[src/rtl/apb_master_bridge.sv]
// Valid/ready command port to APB master bridge; one registered response pulse per transfer.
// Define APB_TIMEOUT_EN to abort ACCESS phases that wait longer than TIMEOUT cycles.
module apb_master_bridge #(
  parameter int DATA_WIDTH = 8,
  parameter int ADDR_WIDTH = 8,
  parameter int TIMEOUT    = 16
) (
  input  logic                  pclk,
  input  logic                  preset,
  input  logic                  req_valid,
  output logic                  req_ready,
  input  logic                  req_write,
  input  logic [ADDR_WIDTH-1:0] req_addr,
  input  logic [DATA_WIDTH-1:0] req_wdata,
  output logic                  rsp_valid,
  output logic [DATA_WIDTH-1:0] rsp_rdata,
  output logic                  rsp_err,
  output logic                  rsp_timeout,
  output logic                  psel,
  output logic                  penable,
  output logic                  pwrite,
  output logic [ADDR_WIDTH-1:0] paddr,
  output logic [DATA_WIDTH-1:0] pwdata,
  input  logic [DATA_WIDTH-1:0] prdata,
  input  logic                  pready,
  input  logic                  pslverr
);

  typedef enum logic [1:0] {IDLE, SETUP, ACCESS} state_t;

  state_t                  state_q, state_d;
  logic                    psel_q, psel_d;
  logic                    penable_q, penable_d;
  logic                    pwrite_q, pwrite_d;
  logic [ADDR_WIDTH-1:0]   paddr_q, paddr_d;
  logic [DATA_WIDTH-1:0]   pwdata_q, pwdata_d;
  logic                    rsp_valid_q, rsp_valid_d;
  logic [DATA_WIDTH-1:0]   rsp_rdata_q, rsp_rdata_d;
  logic                    rsp_err_q, rsp_err_d;
  logic                    complete;
  logic                    abort;
  logic                    accept;

  assign complete = (state_q == ACCESS) && pready;

`ifdef APB_TIMEOUT_EN
  localparam logic [7:0] WAIT_LIMIT = 8'(TIMEOUT - 1);

  logic [7:0] wait_cnt_q, wait_cnt_d;
  logic       rsp_timeout_q, rsp_timeout_d;

  assign abort = (state_q == ACCESS) && !pready && (wait_cnt_q == WAIT_LIMIT);

  // Counter restarts in SETUP so every ACCESS phase begins at zero.
  always_comb begin
    wait_cnt_d    = 8'd0;
    rsp_timeout_d = abort;
    if (state_q == ACCESS && !pready) begin
      wait_cnt_d = 8'(wait_cnt_q + 8'd1);
    end
  end

  always_ff @(posedge pclk or posedge preset) begin
    if (preset) begin
      wait_cnt_q    <= 8'd0;
      rsp_timeout_q <= 1'b0;
    end else begin
      wait_cnt_q    <= wait_cnt_d;
      rsp_timeout_q <= rsp_timeout_d;
    end
  end

  assign rsp_timeout = rsp_timeout_q;
`else
  logic unused_timeout_cfg;
  assign unused_timeout_cfg = TIMEOUT[0];
  assign abort       = 1'b0;
  assign rsp_timeout = 1'b0;
`endif

  assign req_ready = (state_q == IDLE) || complete;
  assign accept    = req_valid && req_ready;

  always_comb begin
    state_d     = state_q;
    paddr_d     = paddr_q;
    pwrite_d    = pwrite_q;
    pwdata_d    = pwdata_q;
    rsp_valid_d = complete || abort;
    rsp_rdata_d = '0;
    rsp_err_d   = abort;

    case (state_q)
      IDLE:   if (accept) state_d = SETUP;
      SETUP:  state_d = ACCESS;
      ACCESS: begin
        if (complete) begin
          state_d = accept ? SETUP : IDLE;
        end else if (abort) begin
          state_d = IDLE;
        end
      end
      default: state_d = IDLE;
    endcase

    if (complete) begin
      rsp_err_d = pslverr;
      if (!pwrite_q) rsp_rdata_d = prdata;
    end

    if (accept) begin
      paddr_d  = req_addr;
      pwrite_d = req_write;
      pwdata_d = req_wdata;
    end

    // Bus strobes are registered copies of the next state's decode.
    psel_d    = (state_d != IDLE);
    penable_d = (state_d == ACCESS);
  end

  always_ff @(posedge pclk or posedge preset) begin
    if (preset) begin
      state_q     <= IDLE;
      psel_q      <= 1'b0;
      penable_q   <= 1'b0;
      pwrite_q    <= 1'b0;
      paddr_q     <= '0;
      pwdata_q    <= '0;
      rsp_valid_q <= 1'b0;
      rsp_rdata_q <= '0;
      rsp_err_q   <= 1'b0;
    end else begin
      state_q     <= state_d;
      psel_q      <= psel_d;
      penable_q   <= penable_d;
      pwrite_q    <= pwrite_d;
      paddr_q     <= paddr_d;
      pwdata_q    <= pwdata_d;
      rsp_valid_q <= rsp_valid_d;
      rsp_rdata_q <= rsp_rdata_d;
      rsp_err_q   <= rsp_err_d;
    end
  end

  assign psel      = psel_q;
  assign penable   = penable_q;
  assign pwrite    = pwrite_q;
  assign paddr     = paddr_q;
  assign pwdata    = pwdata_q;
  assign rsp_valid = rsp_valid_q;
  assign rsp_rdata = rsp_rdata_q;
  assign rsp_err   = rsp_err_q;

endmodule

[config.mk]
export PLATFORM = asap7
export DESIGN_NAME = apb_master_bridge
export DESIGN_NICKNAME = d
export VERILOG_FILES = /design/src/rtl/apb_master_bridge.sv
export SDC_FILE = /design/constraint.sdc
export NUM_CORES = 1
export LEC_CHECK = 0
export BUFFER_PORTS_ARGS = -buffer_cell BUFx3_ASAP7_75t_R
export CORE_MARGIN = 1.2
export CORE_UTILIZATION = 48
export CORNER = BC
export CTS_BUF_LIST = BUFx16f_ASAP7_75t_R
export DETAILED_ROUTE_END_ITERATION = 16
export PLACE_DENSITY = 0.79
export SETUP_SLACK_MARGIN = 50.0
export SLEW_MARGIN = 10
export SYNTH_ARGS = -nofsm -noshare
export SYNTH_HDL_FRONTEND = slang
export SYNTH_SLANG_ARGS = --single-unit
[constraint.sdc]
# times in ps, capacitances in fF
create_clock -name pclk -period 210 [get_ports pclk]
set_input_delay 10.5 -clock pclk [delete_from_list [all_inputs] [get_ports pclk]]
set_output_delay 10.5 -clock pclk [all_outputs]
set_load 1 [all_outputs]
======== Word-level counts from Yosys, hierarchy flattened ========
Index checks and enable logic that the tools add are counted.
operators by class
  multipliers ............................. 0
  $lt $le $gt $ge ......................... 0
  muxes and demuxes ....................... 7
  shifts and indexed selects .............. 0
  bitwise operators ....................... 0
  reductions and logical operators ........ 5
  divide/modulo/power cells ............... 0
  equality and inequality tests ........... 3
  $add $sub $neg .......................... 0
operators by type and width
  cell                number
  $mux 8              2
  $pmux 2 s3          1
  $eq 2x2->1 const B  2
  $mux 2              2
  $eq 2x1->1 const B  1
  $logic_and 1x1->1   2
  $logic_not 2->1     1
  $mux 1              2
  $reduce_bool 2->1   1
  $logic_or 1x1->1    1
word-level totals
  input port bits ......................... 30
  bits in latches ......................... 0
  memories ................................ 0
  register bits after elaboration ......... 31
  bits in read-only memories .............. 0
  output and inout port bits .............. 31
  RAM bits ................................ 0

======== Longest topological paths before layout ========
  depth after elaboration ................. 8
  gate-level depth with buffers ........... 6
  mapped depth without buffers ............ 5

======== Least setup slack after synthesis ========
Ideal clock, no wire load.
  kind .................................... register to register
  from .................................... reg state_q[0]
  to ...................................... reg pwrite_q, in the netlist pwrite
  cell stages (with the launch flop) ...... 7
  clock period less this slack ............ 158.1 ps
  arrival time ............................ 143.4 ps
  path slack .............................. 51.9 ps
  library setup time ...................... 14.7 ps
  cell sequence ........................... DFFASRHQNx1 > OA21x2 > NAND2x2 > INVx4 > BUFx12f > OR2x2 > OA21x2
on the way
  longest elaborated chain between the ends .. 4
  elaborated cells between the ends (all ways) .. 5
  classes of those cells .................. eq/ne: 1; reduce/logical: 4
RTL lines
  element                 RTL line  source
  from (decl)             31        state_t state_q, state_d;
  from (signal assigned)  134       state_q <= state_d;
  $eq 2x2->1              44        assign complete = (state_q == ACCESS) && pready;
  $logic_and 1x1->1       44
  $logic_or 1x1->1 *      81        assign req_ready = (state_q == IDLE) || complete;
  net req_ready           11        output logic req_ready,
  $logic_and 1x1->1 *     82        assign accept = req_valid && req_ready;
  net accept              42        logic accept;
  to (signal assigned)    137       pwrite_q <= pwrite_d;
  to (decl)               34        logic pwrite_q, pwrite_d;
Mark *: on every way through the listed nets, which the timed path passes. The rest lies on a longest branch.
A chain may end at the register's enable or synchronous reset.

==> impl_metrics.ini <==
[status]
outcome = completed

[yosys]
synth_top_area_share_pct = 62.4
synthTopCellsByArea = DFFASRHQNx1 62%, OA21x2 11%, OR2x2 8.2%
synth.cell_area_um2 = 18.2
synth_warnings = 1
synth_area_per_cell_um2 = 0.153
ys_types = 17
synthCells = 119
synth_top_area_cell = DFFASRHQNx1
synth.ff_latch_count = 30
seq_area_frac_synth_pct = 62.4

[clock_tree]
cts_buffer_depth = 2
cts_root_buf = BUFx16f
cts_tree = built
cts_buffers = 5
clock-sinks = 30
h-tree-depth = 2
clk_pin_slew_ps = 7
clkLatencyLatePin_ps = 31

[global_routing]
grt-busiest-layer = M3
grt_pass1_wl_um = 687
grt_use_m2_pct = 12.7
use_m3_pct = 14.9
grt_max_degree = 17
m4_usage_pct = 3.81
track_usage_pct = 7.29
grt_overflow = 0
grt_pass1_vias = 1545

[floorplanning]
core_area_um2 = 36.2
die_x_um = 8.56
row_count = 22
dieArea_um2 = 73.3
die_h_um = 8.56
start_util_pct = 50.3
io_pins = 61

[timing]
rsz0062_at_grt = false
setup_violations = 0
layout_min_cycle_time_ps = 152
fin_skew_ps = 2.42
slew-limit-headroom_pct = 70.7
tightest_slew_ps = 93.8
hold_slack_ps = 3.62
drv_slew = 0
hold_violations = 0
final.period_utilization_pct = 72.3
timing.fmax_mhz = 6590
tns_ps = 0

[worst_setup_path]
arrival_ps = 168
timing.rr.end = rsp_rdata[5]
startpoint = penable
crit_path_end = rsp_rdata[5]
worstRegToRegCells = 3
required_ps = 226
crit_fanout = 8
setup.worst_path.class = reg2reg
cp-start-kind = flop
rr_startpoint = penable
ff2ff_setup_slack_ps = 58
critPathCaptureType = flop

[power]
clkPwrFrac_pct = 39.7
p_per_area_nw_per_um2 = 26600
power_frac_seq_pct = 30.6
p_switching_mw = 0.202
switching_share_pct = 25.5
p_int_mw = 0.590
p_leak_nw = 16.2
irDropWorstVdd_v = 0.00866
comb_power_share_pct = 29.7

[detailed_routing]
drtIter0Drc = 24
wl_m3_um = 200
wl_per_cell_um = 1.41
wirelength_um = 407
m4_length_um = 47
dr.pass1.iters = 2
wl_m2_um = 123
vias = 1457
viasPerCell = 5.04
drc_errors = 0
detail-route-antenna-nets = 0

[place]
placed_area_um2 = 25.6
dpl.hpwl_um = 296
dp_cells = 249
routabilityCongestion = 0.504
io_buffers = 59

[run]
maxCapViolCount = 0

[hold_path]
hp-class = in2reg

[final_layout]
syn_to_final_growth_pct = 63.5
layout-drive-gt1-share_pct = 59.6
fin_area_um2 = 29.8
final_cells = 289
seq_area_um2 = 11.4
fillCellCount = 153
multi_input_area_um2 = 4.93
nets = 274
diodes = 0
worst min-delay path by stage:
stage                     cells past startpoint  slack (ps)  startpoint            to
after floorplan                               1          11      pready     rsp_valid
after global placement                        2          24   prdata[0]  rsp_rdata[0]
after detailed placement                      2          24   prdata[1]  rsp_rdata[1]
after CTS                                     3           4   prdata[1]  rsp_rdata[1]
after global routing                          3           3   prdata[4]  rsp_rdata[4]
final                                         3           4   prdata[4]  rsp_rdata[4]
per-stage QoR:
step	setup WS, ps	util, %	total power [mW]
global route	54.2	82.3	0.815
finish	58.3	82.3	0.792
floorplan	51.9	-	0.378
global placement	42.4	70.7	0.458
detailed placement	38.9	70.7	0.461
CTS	59.3	82.3	0.794
synth_stat cells:
| master | number |
|---|---|
| OR3x1 | 1 |
| INVx4 | 1 |
| OAI21x1 | 1 |
| TIELOx1 | 1 |
| BUFx2 | 2 |
| OR2x2 | 17 |
| TIEHIx1 | 1 |
| AND3x1 | 1 |
| BUFx12f | 1 |
| NAND2x2 | 1 |
| AND4x1 | 1 |
| DFFASRHQNx1 | 30 |
| AO21x1 | 1 |
| OA21x2 | 19 |
| NOR2x1 | 1 |
| AND2x2 | 9 |
| INVx1 | 31 |
cells by family after synthesis:
group	count (synthesis)	synth area share, %
flops	30	62.4
simple gates	31	15.3
other cells	2	0.480
compound gates	21	11.8
buf+inv	35	10.2
sequential cells by signal (all words and copies together) (netlist names):
| name | flops |
|---|---|
| paddr | 8 |
| pwdata | 8 |
| rsp_rdata | 8 |
| penable | 1 |
| psel | 1 |
| pwrite | 1 |
| rsp_err | 1 |
| rsp_valid | 1 |
| state_q | 1 |
what timing repair did:
item                                    in CTS  in global routing
endpoints found under the hold margin       30                  0
setup buffers                                3                  0
gates resized for setup                      1                  0
hold buffers                                28                  0
endpoints found under the setup margin      17                  0
area by class of cell:
type | instances | area share (%)
sequential | 30 | 38.1
timing repair buffer | 91 | 25.5
multi-input combinational | 52 | 16.5
clock buffer | 5 | 5.38
inverter | 32 | 4.84
tie | 31 | 4.55
tap | 44 | 4.30
clock inverter | 3 | 0.538
timing repair inverter | 1 | 0.244
worst max-delay path, stage by stage (launching register included):
cell and delay [ps]:
DFFASRHQNx1 51, INVx1 23, AND4x1 40, AND2x2 21
routing by layer:
layer,part of all wire [%],vias to the layer above
M1,-,563
M2,30,750
M3,49,108
M4,12,36
M5,8.6,0
M6,0,0
M7,0,-
placed cells by master (no fill, tap or decap), drive strengths merged, types with 9 or more instances in the layout:
cell and instances:
AND2 9, DFFASRHQN 30, OA21 19, TIEHI 30, BUF 96, INV 36, OR2 17
power by group through the flow:
stage	Sequential, mW	Clock [mW]	Combinational, mW
after floorplan	0.244	0	0.134
after global placement	0.245	0	0.213
after detailed placement	0.246	0	0.215
after CTS	0.242	0.315	0.236
after global routing	0.244	0.323	0.248
final	0.242	0.315	0.235
No activity file was read; power rests on OpenSTA's default activity.
